[config.mk]
export PLATFORM = ihp-sg13g2
export DESIGN_NAME = io_mmio_ctrl
export DESIGN_NICKNAME = d
export VERILOG_FILES = /design/src/rtl/io_mmio_ctrl.sv
export SDC_FILE = /design/constraint.sdc
export NUM_CORES = 1
export LEC_CHECK = 0
export BUFFER_PORTS_ARGS = -buffer_cell sg13g2_buf_4
export CAP_MARGIN = 15
export CORE_MARGIN = 35
export CORE_UTILIZATION = 54
export DETAILED_ROUTE_END_ITERATION = 12
export PLACE_DENSITY = 0.87
export SLEW_MARGIN = 20
export SYNTH_ARGS = -nofsm -noshare
export SYNTH_HDL_FRONTEND = slang
export SYNTH_SLANG_ARGS = --single-unit
[constraint.sdc]
create_clock -name clk -period 2.09 [get_ports clk]
set_input_delay 0.627 -clock clk [delete_from_list [all_inputs] [get_ports clk]]
set_output_delay 0.627 -clock clk [all_outputs]
set_load 0.005 [all_outputs]
[src/rtl/io_mmio_ctrl.sv]
// io_mmio_ctrl: stateful back end of the 0x8xxx_xxxx MMIO region.
//   Owns the cycle/instruction counters and the button-event store, and turns
//   CPU loads/stores into UART transmit/receive strobes.
// Build option: define IO_MMIO_BTN_FIFO_EN for a BTN_FIFO_DEPTH-entry button
//   FIFO; otherwise a single-entry holding register (newest press wins).
// Ports:
//   clk, rst_n                 clock, async active-low reset
//   addr, wdata, we, re        MEM-stage access (we/re one cycle per access)
//   inst_retire                one instruction committed this cycle
//   trmt_full                  UART transmitter cannot accept data
//   buttons_in                 one-cycle press pulses
//   trmt_data, trmt_valid      registered transmit byte and strobe
//   recv_pop                   registered receive-byte consume strobe
//   counter_cycle/inst         free-running cycle and retired-instruction counts
//   buttons_empty, buttons     button store empty flag and show-ahead head
module io_mmio_ctrl #(
  parameter int unsigned BTN_FIFO_DEPTH = 8
) (
  input  logic        clk,
  input  logic        rst_n,
  input  logic [31:0] addr,
  input  logic [31:0] wdata,
  input  logic        we,
  input  logic        re,
  input  logic        inst_retire,
  input  logic        trmt_full,
  input  logic [2:0]  buttons_in,
  output logic [7:0]  trmt_data,
  output logic        trmt_valid,
  output logic        recv_pop,
  output logic [31:0] counter_cycle,
  output logic [31:0] counter_inst,
  output logic        buttons_empty,
  output logic [2:0]  buttons
);

  localparam logic [3:0] REGION      = 4'h8;
  localparam logic [5:0] OFF_RX      = 6'h04;
  localparam logic [5:0] OFF_TX      = 6'h08;
  localparam logic [5:0] OFF_CNT_CLR = 6'h18;
  localparam logic [5:0] OFF_BTN     = 6'h24;

  // Address decode; only addr[5:0] selects the register within the region.
  logic       hit;
  logic [5:0] off;
  logic       tx_c, rx_c, clr_c, btn_pop_c, btn_push_c;

  assign hit        = (addr[31:28] == REGION);
  assign off        = addr[5:0];
  assign tx_c       = we && hit && (off == OFF_TX) && !trmt_full;
  assign rx_c       = re && hit && (off == OFF_RX);
  assign clr_c      = we && hit && (off == OFF_CNT_CLR);
  assign btn_pop_c  = re && hit && (off == OFF_BTN);
  assign btn_push_c = (buttons_in != 3'b000);

  // Address/data bits outside the decode are intentionally ignored.
  logic unused_ok;
  assign unused_ok = ^{addr[27:6], wdata[31:8], 8'(BTN_FIFO_DEPTH)};

  // UART strobes: one-cycle pulses the cycle after the access.
  always_ff @(posedge clk or negedge rst_n) begin
    if (!rst_n) begin
      trmt_data  <= 8'h00;
      trmt_valid <= 1'b0;
      recv_pop   <= 1'b0;
    end else begin
      trmt_valid <= tx_c;
      recv_pop   <= rx_c;
      if (tx_c) trmt_data <= wdata[7:0];
    end
  end

  // Counters; a clear wins over the increment in the same cycle.
  always_ff @(posedge clk or negedge rst_n) begin
    if (!rst_n) begin
      counter_cycle <= 32'h0;
      counter_inst  <= 32'h0;
    end else if (clr_c) begin
      counter_cycle <= 32'h0;
      counter_inst  <= 32'h0;
    end else begin
      counter_cycle <= counter_cycle + 32'h1;
      if (inst_retire) counter_inst <= counter_inst + 32'h1;
    end
  end

`ifdef IO_MMIO_BTN_FIFO_EN
  localparam int unsigned AW = $clog2(BTN_FIFO_DEPTH);
  localparam int unsigned CW = AW + 1;

  logic [2:0]    mem [BTN_FIFO_DEPTH];
  logic [AW-1:0] rd_ptr, wr_ptr, rd_ptr_nxt;
  logic [CW-1:0] count, count_mid, count_nxt;
  logic          pop_ok, push_ok;
  logic [2:0]    head_nxt;

  // Pop first so a full FIFO can accept a push in the same cycle; the head
  // output is precomputed so it stays registered yet show-ahead.
  always_comb begin
    pop_ok     = btn_pop_c && (count != '0);
    push_ok    = btn_push_c && ((count != CW'(BTN_FIFO_DEPTH)) || pop_ok);
    rd_ptr_nxt = pop_ok ? rd_ptr + AW'(1) : rd_ptr;
    count_mid  = pop_ok ? count - CW'(1) : count;
    count_nxt  = push_ok ? count_mid + CW'(1) : count_mid;
    head_nxt   = 3'b000;
    if (count_mid == '0) begin
      if (push_ok) head_nxt = buttons_in;
    end else begin
      head_nxt = mem[rd_ptr_nxt];
    end
  end

  always_ff @(posedge clk or negedge rst_n) begin
    if (!rst_n) begin
      rd_ptr        <= '0;
      wr_ptr        <= '0;
      count         <= '0;
      buttons       <= 3'b000;
      buttons_empty <= 1'b1;
    end else begin
      rd_ptr        <= rd_ptr_nxt;
      count         <= count_nxt;
      buttons       <= head_nxt;
      buttons_empty <= (count_nxt == '0);
      if (push_ok) wr_ptr <= wr_ptr + AW'(1);
    end
  end

  // Storage needs no reset: validity is tracked by count.
  always_ff @(posedge clk) begin
    if (push_ok) mem[wr_ptr] <= buttons_in;
  end
`else
  // Single holding register: a new press overwrites any unread one.
  always_ff @(posedge clk or negedge rst_n) begin
    if (!rst_n) begin
      buttons       <= 3'b000;
      buttons_empty <= 1'b1;
    end else if (btn_push_c) begin
      buttons       <= buttons_in;
      buttons_empty <= 1'b0;
    end else if (btn_pop_c) begin
      buttons       <= 3'b000;
      buttons_empty <= 1'b1;
    end
  end
`endif

endmodule

After elaboration in Yosys (flattened, before gate mapping)
Index checks and enable logic that the tools add are counted.
{"block": "classes", "add_sub_neg": 2, "mul": 0, "div": 0, "magnitude_cmp": 0, "eq_ne": 5, "shift": 0, "n_mux": 7, "bitwise_logic": 0, "reduce_logical": 11}
{"operator": "$mux 32", "count": 3}
{"operator": "$add 32x1->32 const B", "count": 2}
{"operator": "$logic_and 1x1->1", "count": 7}
{"operator": "$eq 6x3->1 const B", "count": 1}
{"operator": "$eq 6x4->1 const B", "count": 1}
{"operator": "$eq 6x5->1 const B", "count": 1}
{"operator": "$eq 6x6->1 const B", "count": 1}
{"operator": "$mux 3", "count": 2}
{"operator": "$eq 4x4->1 const B", "count": 1}
{"operator": "$reduce_bool 2->1", "count": 2}
{"operator": "$reduce_bool 3->1", "count": 1}
{"operator": "$mux 1", "count": 2}
{"operator": "$logic_not 1->1", "count": 1}
{"block": "word_totals", "register_bits": 78, "latchBits": 0, "mem_bits_rw": 0, "mem_bits_ro": 0, "inputBits": 73, "output_inout_bits": 78, "n_memories": 0}

Logic depth before layout (Yosys ltp)
Gate-level depths: netlist of run 1.
{"block": "depth", "word_depth": 5, "depth_mapped": 7, "mapped_depth_nobuf": 5}

Worst setup path after synthesis of run 1
OpenSTA, ideal clock, no wires.
{"block": "synth_path", "path_type": "input port to flip-flop", "start": "input port addr[0]", "end": "register counter_cycle[10]", "setup_ns": 0.120, "arrival_time_ns": 1.490, "required_ns": 1.970, "setup_slack_ns": 0.480, "cell_stages": 7, "cell_sequence": "or4_1 > nor3_1 > nand4_1 > nor2_1 > buf_2 > buf_2 > nor2_1"}
{"block": "synth_between", "elab_chain_len": 3}
{"element": "start, declared", "line_no": "21", "text": "input logic [31:0] addr,"}
{"element": "$eq 6x5->1", "line_no": "52", "text": "assign clr_c = we && hit && (off == OFF_CNT_CLR);"}
{"element": "$logic_and 1x1->1", "line_no": "52"}
{"element": "$mux 32", "line_no": "78", "text": "end else if (clr_c) begin"}
{"element": "end signal, assigned", "line_no": "82", "text": "counter_cycle <= counter_cycle + 32'h1;"}
{"element": "end, declared", "line_no": "31", "text": "output logic [31:0] counter_cycle,"}
Every way passes these cells.
A chain may end at the register's enable or synchronous reset.

Worst setup path in the final report of run 1
{"block": "layout_path", "start": "input port addr[0]", "end": "register counter_cycle[14]"}
Same word-level chain as after synthesis.

==> key figures, run 1 <==
GRT
  • Pin count of the biggest net entering global routing: 17
  • GRT Total Usage: 6.044%
  • First-pass GRT wire length: 22690 um
  • Vias in the first global route: 3094
  • Initial antenna violation count: 0
  • Total congestion overflow: 0

Layout
  • Final #Nets: 578
  • Syn-to-layout area delta: 30.21%
  • Final instance area: 8782 um2
  • Filler cells: 521
  • Footprint of the multi-input gates: 2722 um2
  • Share of cells above drive strength 1: 24.75%
  • Register area: 3821 um2
  • Number of antenna repair diodes: 0

Logic synthesis
  • Syn Inst Count: 363
  • Sequential fraction of the synthesis area: 56.66%
  • Post-synth top area share: 56.66%
  • Post-synth top flop: dfrbpq_1
  • Area leader, netlist: dfrbpq_1
  • Mapped Area: 6744 um2
  • Syn_area_per_cell: 18.58 um2
  • Synth cell types: 26
  • Top-count cell post-synth: dfrbpq_1
  • Syn Nets: 436
  • Dominant cells by area after synthesis: dfrbpq_1 (57%), nor2_1 (7.2%), xnor2_1 (7.1%), xor2_1 (5.6%), nand4_1 (3.1%)
  • Count of state elements after synthesis: 78
  • Most common library cells after synthesis: dfrbpq_1 (78), nor2_1 (67), xnor2_1 (33)
  • YS warnings: 1

Worst setup path
  • Worst setup SP type: primary input
  • Crit. End Element: register
  • Crit Path Category: in2reg
  • Slowest Stage Delay on Critical Path: 0.27 ns
  • Worst setup startpoint: addr[0]
  • Buf/Inv on CP: 3
  • CP max FO: 8
  • R2r setup slk: 0.52 ns
  • Crit path cell chain: buf_4, or4_1, nor3_1, nand4_1, nor2_1, buf_1, buf_1, nor2_1
  • Data required, critical path: 2.30 ns
  • Arrival time at the worst endpoint: 1.86 ns
  • Launch point of the worst reg-to-reg path: counter_cycle[0]
  • Worst path top cell family by delay: simple AND/OR/NAND/NOR gates
  • Critical-path top delay cell: or4_1

Clock network
  • Setup Buffers After CTS: 0
  • TritonCTS Buffers: 17
  • CTS tree: built
  • Clk Latency, worst-skew pair: 0.33 ns
  • Clk pin slew, worst setup/hold paths: 0.03 ns
  • Post-CTS Hold Fix Bufs: 0
  • Post-CTS sizing: 0
  • CTS H-Tree Depth: 4
  • Max Root-Sink Buffers: 2
  • CTS Sinks: 78
  • Clock root buffer: buf_4

Drt
  • Via Count: 2962
  • Pre-antenna DRT Iters: 4
  • Drt total wl: 14830 um
  • ANT nets after route: 0
  • Post-detailed-route wirelength per cell: 29.36 um
  • First DRT Iteration DRCs: 185
  • Vias per std cell: 5.865
  • Metal4 wire len: 250 um
  • Metal3 WL post-DR: 6163 um
  • Metal2 Routed Length: 8413 um
  • Drt drc: 0

Timing
  • Final setup fails: 0
  • Min Hold Slack: 0.3139 ns
  • Slew headroom: 84.80%
  • Clock Skews: 0.003135 ns
  • Setup tns final: 0 ns
  • Max-fanout violation count: 1
  • FMAX: 0.6050 GHz
  • Fin. Hold Viols: 0
  • Final setup margin: 0.4371 ns
  • RSZ-0062 raised after global routing: no
  • Tmin final: 1.653 ns
  • Worst-Margin Slew: 0.3812 ns
  • Period utilization: 79.08%
  • Count of pins over their slew limit: 0

Place
  • GPL Wtd Cong: 0.5390
  • Worst slack at placement: 0.08471 ns
  • Port bufs: 104
  • DP HPWL: 12270 um
  • DP Area: 8379 um2

Power
  • Internal Power: 0.002978 W
  • Peak VDD IR: 0.005567 V
  • Sequential power share: 63.9%
  • Combinational share of power: 9.7%
  • Net Switching: 0.0006239 W
  • Sw frac: 17.32%
  • Power Dens Cells: 410.2 nW/um2
  • Clk pwr share: 26.4%
  • Lkg Pwr: 251.0 nW
  • Pwr Total: 0.003602 W

Floorplan
  • Core Region: 11790 um2
  • Die Wd: 181.8 um
  • Die ar.: 33030 um2
  • Num ports: 151
  • Row Count: 28
  • Die Height: 181.8 um
  • Initial Util: 57.22%
  • Tap Cells: 0

Run
  • Max-cap violations: 0

Hold path
  • Hold path start: buttons[2]
  • Hold Path Class: reg2reg

Run status
  • Failing checks: fanout limit
  • Outcome: finished with violations
==> per-layer routing <==
metal   track usage (%)  share of wire (%)  vias up
Metal5                0                  0        -
Metal3            9.168                 42       44
Metal2            15.55                 57     1332
Metal4          0.09141                1.7        2
Metal1                -                  -     1584
==> power groups by stage <==
stage	Combinational, W	Sequential (W)	Clock, W
detailed placement	0.000359	0.00232	0
floorplan	0.000110	0.00230	0
finish	0.000349	0.00230	0.000952
global route	0.000385	0.00231	0.00102
global placement	0.000348	0.00231	0
CTS	0.000361	0.00230	0.000963
==> registers in the layout (all words and copies together), names as in the netlist <==
| register | count |
|---|---|
| buttons | 3 |
| counter_cycle | 32 |
| trmt_data | 8 |
| counter_inst | 32 |
| recv_pop | 1 |
| trmt_valid | 1 |
| buttons_empty | 1 |
==> cell type report <==
type,count,area share (%)
clock inverter,2,0.1240
sequential,78,43.51
inverter,18,1.116
multi-input combinational,255,30.99
clock buffer,17,4.463
timing repair buffer,135,19.79
==> through the flow <==
stage	cells	utilization, %
finish	505	74.51
global route	505	74.51
CTS	505	74.51
detailed placement	486	71.09
global placement	486	71.09
floorplan	363	-
==> kinds of logic (layout without fill, tap and decap cells) <==
family                 after synthesis  count (layout)  synth area share, %
flip-flops                          78              78                56.66
AO/OA/AOI/OAI                       11              11                1.641
XOR/XNOR                            59              59                12.70
multiplexers                         8               8                2.152
buffers and inverters               30             172                2.986
AND/OR/NAND/NOR                    177             177                23.86
==> path summary, 6_finish.rpt <==
path,cells after the start,end
worst max-delay path,8,counter_cycle[14]
worst min-delay path,1,buttons[2]
worst max register to register,6,counter_cycle[30]
worst min register to register,1,buttons[2]
max in group asynchronous,3,counter_cycle[10]
min in group asynchronous,1,buttons_empty
==> cells in the final DEF, fill, tap and decap left out, types with 3 or more instances in the layout <==
cell,Yosys,final
a21o_1,3,3
a21oi_1,3,3
and4_1,7,7
buf_1,3,29
buf_4,0,105
buf_8,0,16
dfrbpq_1,78,78
inv_1,18,20
mux2_1,8,8
nand2_1,22,22
nand3_1,17,17
nand4_1,19,19
nor2_1,67,67
nor3_1,13,13
nor4_1,15,15
o21ai_1,5,5
or4_1,4,4
xnor2_1,33,33
xor2_1,26,26
(Power assumes the default switching activity.)
==> run 2, diff against run 1 <==
CORE_UTILIZATION = 46   (was 54)
PLACE_DENSITY = 0.79   (was 0.87)
clock period = 1.4 ns   (was 2.09 ns; I/O delays follow)
==> key figures, run 2 (synthesized netlist as in run 1, its figures left out) <==
Timing
  • Tmin final: 1.308 ns
  • RSZ-0062 raised after global routing: no
  • Slew headroom: 88.06% (+3.3 points)
  • Clock Skews: 0.002812 ns (-0.0003224 ns)
  • Max-fanout violation count: 1 (unchanged)
  • Count of pins over their slew limit: 0 (unchanged)
  • FMAX: 0.7644 GHz
  • Fin. Hold Viols: 0 (unchanged)
  • Final setup fails: 0 (unchanged)
  • Worst-Margin Slew: 0.2993 ns (-0.08189 ns)
  • Period utilization: 93.45%
  • Min Hold Slack: 0.2326 ns (-0.08124 ns)
  • Setup tns final: 0 ns (unchanged)

Layout
  • Final instance area: 9081 um2 (+3.4%)
  • Share of cells above drive strength 1: 27.17% (+2.4 points)
  • Syn-to-layout area delta: 34.65%
  • Number of antenna repair diodes: 0 (unchanged)
  • Most common cell after layout, fill and taps aside: buf_4
  • Most frequent cells in the layout: buf_4 (108), dfrbpq_1 (78), nor2_1 (67)
  • Final #Nets: 603 (+4.3%)
  • Core Util, Final: 64.07% (-10 points)
  • Largest regs: counter_cycle (32), counter_inst (32), trmt_data (8)

Drt
  • ANT nets after route: 0 (unchanged)
  • Via Count: 3009 (+1.6%)
  • Post-detailed-route wirelength per cell: 28.31 um (-3.6%)
  • Drt total wl: 15010 um (+1.2%)
  • First DRT Iteration DRCs: 120 (-35%)
  • Drt drc: 0 (unchanged)
  • Vias per std cell: 5.677 (-3.2%)
  • Pre-antenna DRT Iters: 5 (+1)

Clock network
  • CTS Sinks: 78 (unchanged)
  • CTS H-Tree Depth: 4 (unchanged)
  • Setup Buffers After CTS: 0 (unchanged)
  • Clk pin slew, worst setup/hold paths: 0.03 ns (about the same)
  • TritonCTS Buffers: 17 (unchanged)
  • Clk Latency, worst-skew pair: 0.33 ns (about the same)
  • Max Root-Sink Buffers: 2 (unchanged)
  • CTS tree: built
  • Clock root buffer: buf_4

Floorplan
  • Die Wd: 191.1 um (+5.1%)
  • Row Count: 31 (+11%)
  • Die Height: 191.1 um (+5.1%)
  • Initial Util: 47.58% (-9.6 points)
  • Num ports: 151 (unchanged)
  • Core Region: 14170 um2 (+20%)
  • Die ar.: 36510 um2 (+11%)
  • Tap Cells: 0 (unchanged)

GRT
  • Pin count of the biggest net entering global routing: 17 (unchanged)
  • Vias in the first global route: 3140 (+1.5%)
  • GRT Total Usage: 5.522% (-0.52 points)
  • Initial antenna violation count: 0 (unchanged)
  • First-pass GRT wire length: 22660 um (-0.13%)
  • Total congestion overflow: 0 (unchanged)

Run status
  • Failing checks: fanout limit
  • Outcome: finished with violations

Power
  • Power Dens Cells: 594.4 nW/um2 (+45%)
  • Lkg Pwr: 390.1 nW (+55%)
  • Peak VDD IR: 0.007391 V (+33%)

Worst setup path
  • Buf/Inv on CP: 1 (-2)
  • Crit path cell chain: nand4_1, or4_1, buf_2, nor4_1, xnor2_1, nor2_1
  • CP max FO: 8 (unchanged)
  • Critical-path top delay cell: or4_1
  • Worst setup SP type: register
  • Arrival time at the worst endpoint: 1.52 ns (-0.34 ns)
  • Slowest Stage Delay on Critical Path: 0.29 ns (+0.02 ns)
  • Worst path top cell family by delay: simple AND/OR/NAND/NOR gates
  • Crit. End Element: register
  • Crit Path Category: reg2reg
  • Data required, critical path: 1.61 ns (-0.69 ns)

Run
  • Max-cap violations: 0 (unchanged)

Hold path
  • Hold Path Class: in2reg

Place
  • DP Area: 8662 um2 (+3.4%)
  • GPL Wtd Cong: 0.5649 (+4.8%)
  • Port bufs: 104 (unchanged)
  • DP HPWL: 12440 um (+1.4%)
run 2: layout make-up:
cell class | instances | area, um2
clock buffer | 17 | 391.9
fill | 677 | 5093
sequential | 78 | 3821
multi-input combinational | 255 | 2732
clock inverter | 2 | 10.89
inverter | 18 | 97.98
timing repair buffer | 160 | 2027
run 2: final timing paths:
check,from,endpoint,slack [ns],cells after the start
setup / recovery,counter_cycle[10],counter_cycle[28],0.09,6
hold / removal,trmt_full,trmt_valid,0.23,2
setup reg to reg,counter_cycle[10],counter_cycle[28],0.09,6
hold reg to reg,buttons[2],buttons[2],0.31,1
max in group asynchronous,rst_n,counter_cycle[3],0.68,3
min in group asynchronous,rst_n,counter_inst[28],0.42,2
run 2: timing repair:
item                                   CTS  global route
setup endpoints to repair                0            11
gates resized for setup                  0             4
hold buffers                             0             0
endpoints found under the hold margin    0             0
run 2: routing by layer:
| layer | global-route usage, % | up-vias | wire, um |
|---|---|---|---|
| Metal1 | - | 1634 | - |
| Metal2 | 13.38 | 1351 | 7949 |
| Metal3 | 9.130 | 24 | 6983 |
| Metal4 | 0 | 0 | 73 |
| Metal5 | 0 | - | 0 |
run 2: power breakdown:
| group | internal (W) | switching [W] |
|---|---|---|
| clock | 0.000864 | 0.000552 |
| combinational | 0.000337 | 0.000244 |
| sequential | 0.00327 | 0.000133 |
run 2: stage by stage:
stage	std cells	setup WS [ns]	power, W
5_1_grt	530	0.005599	0.005597
2_1_floorplan	363	0.02140	0.003591
3_3_place_gp	509	-0.1069	0.004009
3_5_place_dp	511	-0.2572	0.004033
6_report	530	0.09176	0.005398
4_1_cts	530	0.05377	0.005451
==> run 3, diff against run 2 <==
CORE_ASPECT_RATIO = 0.5   (was default)
==> key figures, run 3 (synthesized netlist as in run 1, its figures left out) <==
Place
  • Worst slack at placement: -0.1293 ns (+0.1279 ns)
  • GPL Wtd Cong: 0.4865 (-14%)
  • DP HPWL: 12750 um (+2.5%)
  • DP Area: 8756 um2 (+1.1%)
  • Port bufs: 104 (unchanged)
  • # placed instances: 516 (+0.98%)

GRT
  • GRT Total Usage: 5.408% (-0.11 points)
  • First-pass GRT wire length: 22680 um (about the same)
  • Vias in the first global route: 3066 (-2.4%)
  • Total congestion overflow: 0 (unchanged)
  • Initial antenna violation count: 0 (unchanged)
  • Pin count of the biggest net entering global routing: 17 (unchanged)

Worst setup path
  • CP max FO: 7 (-1)
  • Crit path cell chain: and3_1, and4_1, buf_1, nand4_1, xor2_1, nor2_1
  • Arrival time at the worst endpoint: 1.48 ns (-0.04 ns)
  • Crit. End Element: register
  • Critical-path top delay cell: and4_1
  • Slowest Stage Delay on Critical Path: 0.27 ns (-0.02 ns)
  • Worst setup SP type: register
  • Data required, critical path: 1.57 ns (-0.04 ns)
  • Crit Path Category: reg2reg

Timing
  • Clock Skews: 0.005922 ns (+0.003110 ns)
  • Min Hold Slack: 0.2660 ns (+0.03339 ns)
  • FMAX: 0.7642 GHz (about the same)
  • Worst-Margin Slew: 0.2911 ns (-0.008243 ns)
  • Final setup margin: 0.09145 ns (-0.0003157 ns)
  • Period utilization: 93.47% (about the same)
  • Slew headroom: 88.39% (+0.33 points)
  • Max-fanout violation count: 1 (unchanged)
  • RSZ-0062 raised after global routing: no
  • Fin. Hold Viols: 0 (unchanged)
  • Count of pins over their slew limit: 0 (unchanged)
  • Final setup fails: 0 (unchanged)
  • Tmin final: 1.309 ns (+0.0003157 ns)

Drt
  • Pre-antenna DRT Iters: 4 (-1)
  • Post-detailed-route wirelength per cell: 29.02 um (+2.5%)
  • First DRT Iteration DRCs: 156 (+30%)
  • ANT nets after route: 0 (unchanged)
  • Vias per std cell: 5.619 (-1.0%)
  • Via Count: 3006 (-0.10%)
  • Drt drc: 0 (unchanged)
  • Drt total wl: 15530 um (+3.5%)

Clock network
  • CTS Sinks: 78 (unchanged)
  • Post-CTS sizing: 0 (unchanged)
  • Post-CTS Hold Fix Bufs: 0 (unchanged)
  • TritonCTS Buffers: 17 (unchanged)
  • CTS H-Tree Depth: 4 (unchanged)
  • Clk Latency, worst-skew pair: 0.29 ns (-0.04 ns)
  • Setup Buffers After CTS: 0 (unchanged)
  • Clock root buffer: buf_8
  • CTS tree: built
  • Clk pin slew, worst setup/hold paths: 0.03 ns (about the same)
  • Max Root-Sink Buffers: 2 (unchanged)

Layout
  • Syn-to-layout area delta: 41.46%
  • Most frequent cells in the layout: buf_4 (108), dfrbpq_1 (78), nor2_1 (67)
  • Footprint of the multi-input gates: 2743 um2 (+0.40%)
  • Share of cells above drive strength 1: 27.66% (+0.49 points)
  • Final #Nets: 608 (+0.83%)
  • Final instance area: 9540 um2 (+5.1%)
  • Largest regs: counter_cycle (32), counter_inst (32), trmt_data (8)
  • Filler cells: 585 (-14%)
  • Most common cell after layout, fill and taps aside: buf_4
  • Final Non-Filler Cells: 535 (+0.94%)
  • Register area: 3821 um2 (unchanged)
  • Number of antenna repair diodes: 0 (unchanged)

Power
  • Lkg Pwr: 338.2 nW (-13%)
  • Peak VDD IR: 0.008063 V (+9.1%)
  • Power Dens Cells: 675.2 nW/um2 (+14%)

Floorplan
  • Tap Cells: 0 (unchanged)
  • Die Wd: 241.2 um (+26%)
  • Row Count: 21 (-32%)
  • Core Region: 13560 um2 (-4.3%)
  • Die Height: 155.6 um (-19%)
  • Num ports: 151 (unchanged)
  • Initial Util: 49.72% (+2.1 points)
  • Die ar.: 37540 um2 (+2.8%)

Run
  • Max-cap violations: 0 (unchanged)

Run status
  • Failing checks: fanout limit
  • Outcome: finished with violations

Hold path
  • Hold Path Class: in2reg
run 3: changes by cell type in the layout (fill, tap and decap cells not counted):
cell,delta
nor4_1,-1
buf_16,+16
buf_8,-12
buf_1,+2
buf_2,-1
nor4_2,+1
run 3: per-stage QoR:
stage                     utilization (%)  TNS [ns]  total power [W]
after floorplan                         -         0         0.003591
after global placement              64.55    -4.039         0.004016
after detailed placement            64.55    -4.111         0.004040
after CTS                           70.16         0         0.006495
after global routing                70.33         0         0.006637
final                               70.33         0         0.006441
run 3: metal layers:
layer / routed length [um] / GRT usage, %
Metal3: 5137 / 6.913
Metal5: 0 / 0
Metal4: 76 / 0
Metal2: 10310 / 15.72
run 3: worst paths after layout:
path	start	end	slack, ns	cells after the start
setup / recovery	counter_inst[9]	counter_inst[18]	0.09	6
setup reg to reg	counter_inst[9]	counter_inst[18]	0.09	6
max in group asynchronous	rst_n	counter_cycle[25]	0.68	3
min in group asynchronous	rst_n	counter_cycle[7]	0.34	1
hold reg to reg	buttons[1]	buttons[1]	0.31	1
hold / removal	trmt_full	trmt_valid	0.27	2
run 3: worst max-delay path: cells and delay by family, from the launching register on:
| family | cells | cell delay, ns |
|---|---|---|
| XOR/XNOR | 1 | 0.13 |
| buffers and inverters | 1 | 0.14 |
| flip-flops | 1 | 0.22 |
| AND/OR/NAND/NOR | 4 | 0.69 |
run 3: area by class of cell:
cell class / instances / share of cell area (%)
repair buffers: 165 / 22.19
inverters: 18 / 1.027
clock buffers: 17 / 7.855
flip-flops and latches: 78 / 40.05
clock inverters: 2 / 0.1141
multi-input cells: 255 / 28.76
run 3: power by group:
part           total [W]  switching [W]  internal, W
Sequential       0.00340       0.000127      0.00327
Combinational   0.000607       0.000262     0.000345
Clock            0.00244       0.000724      0.00171
Total            0.00644        0.00111      0.00533
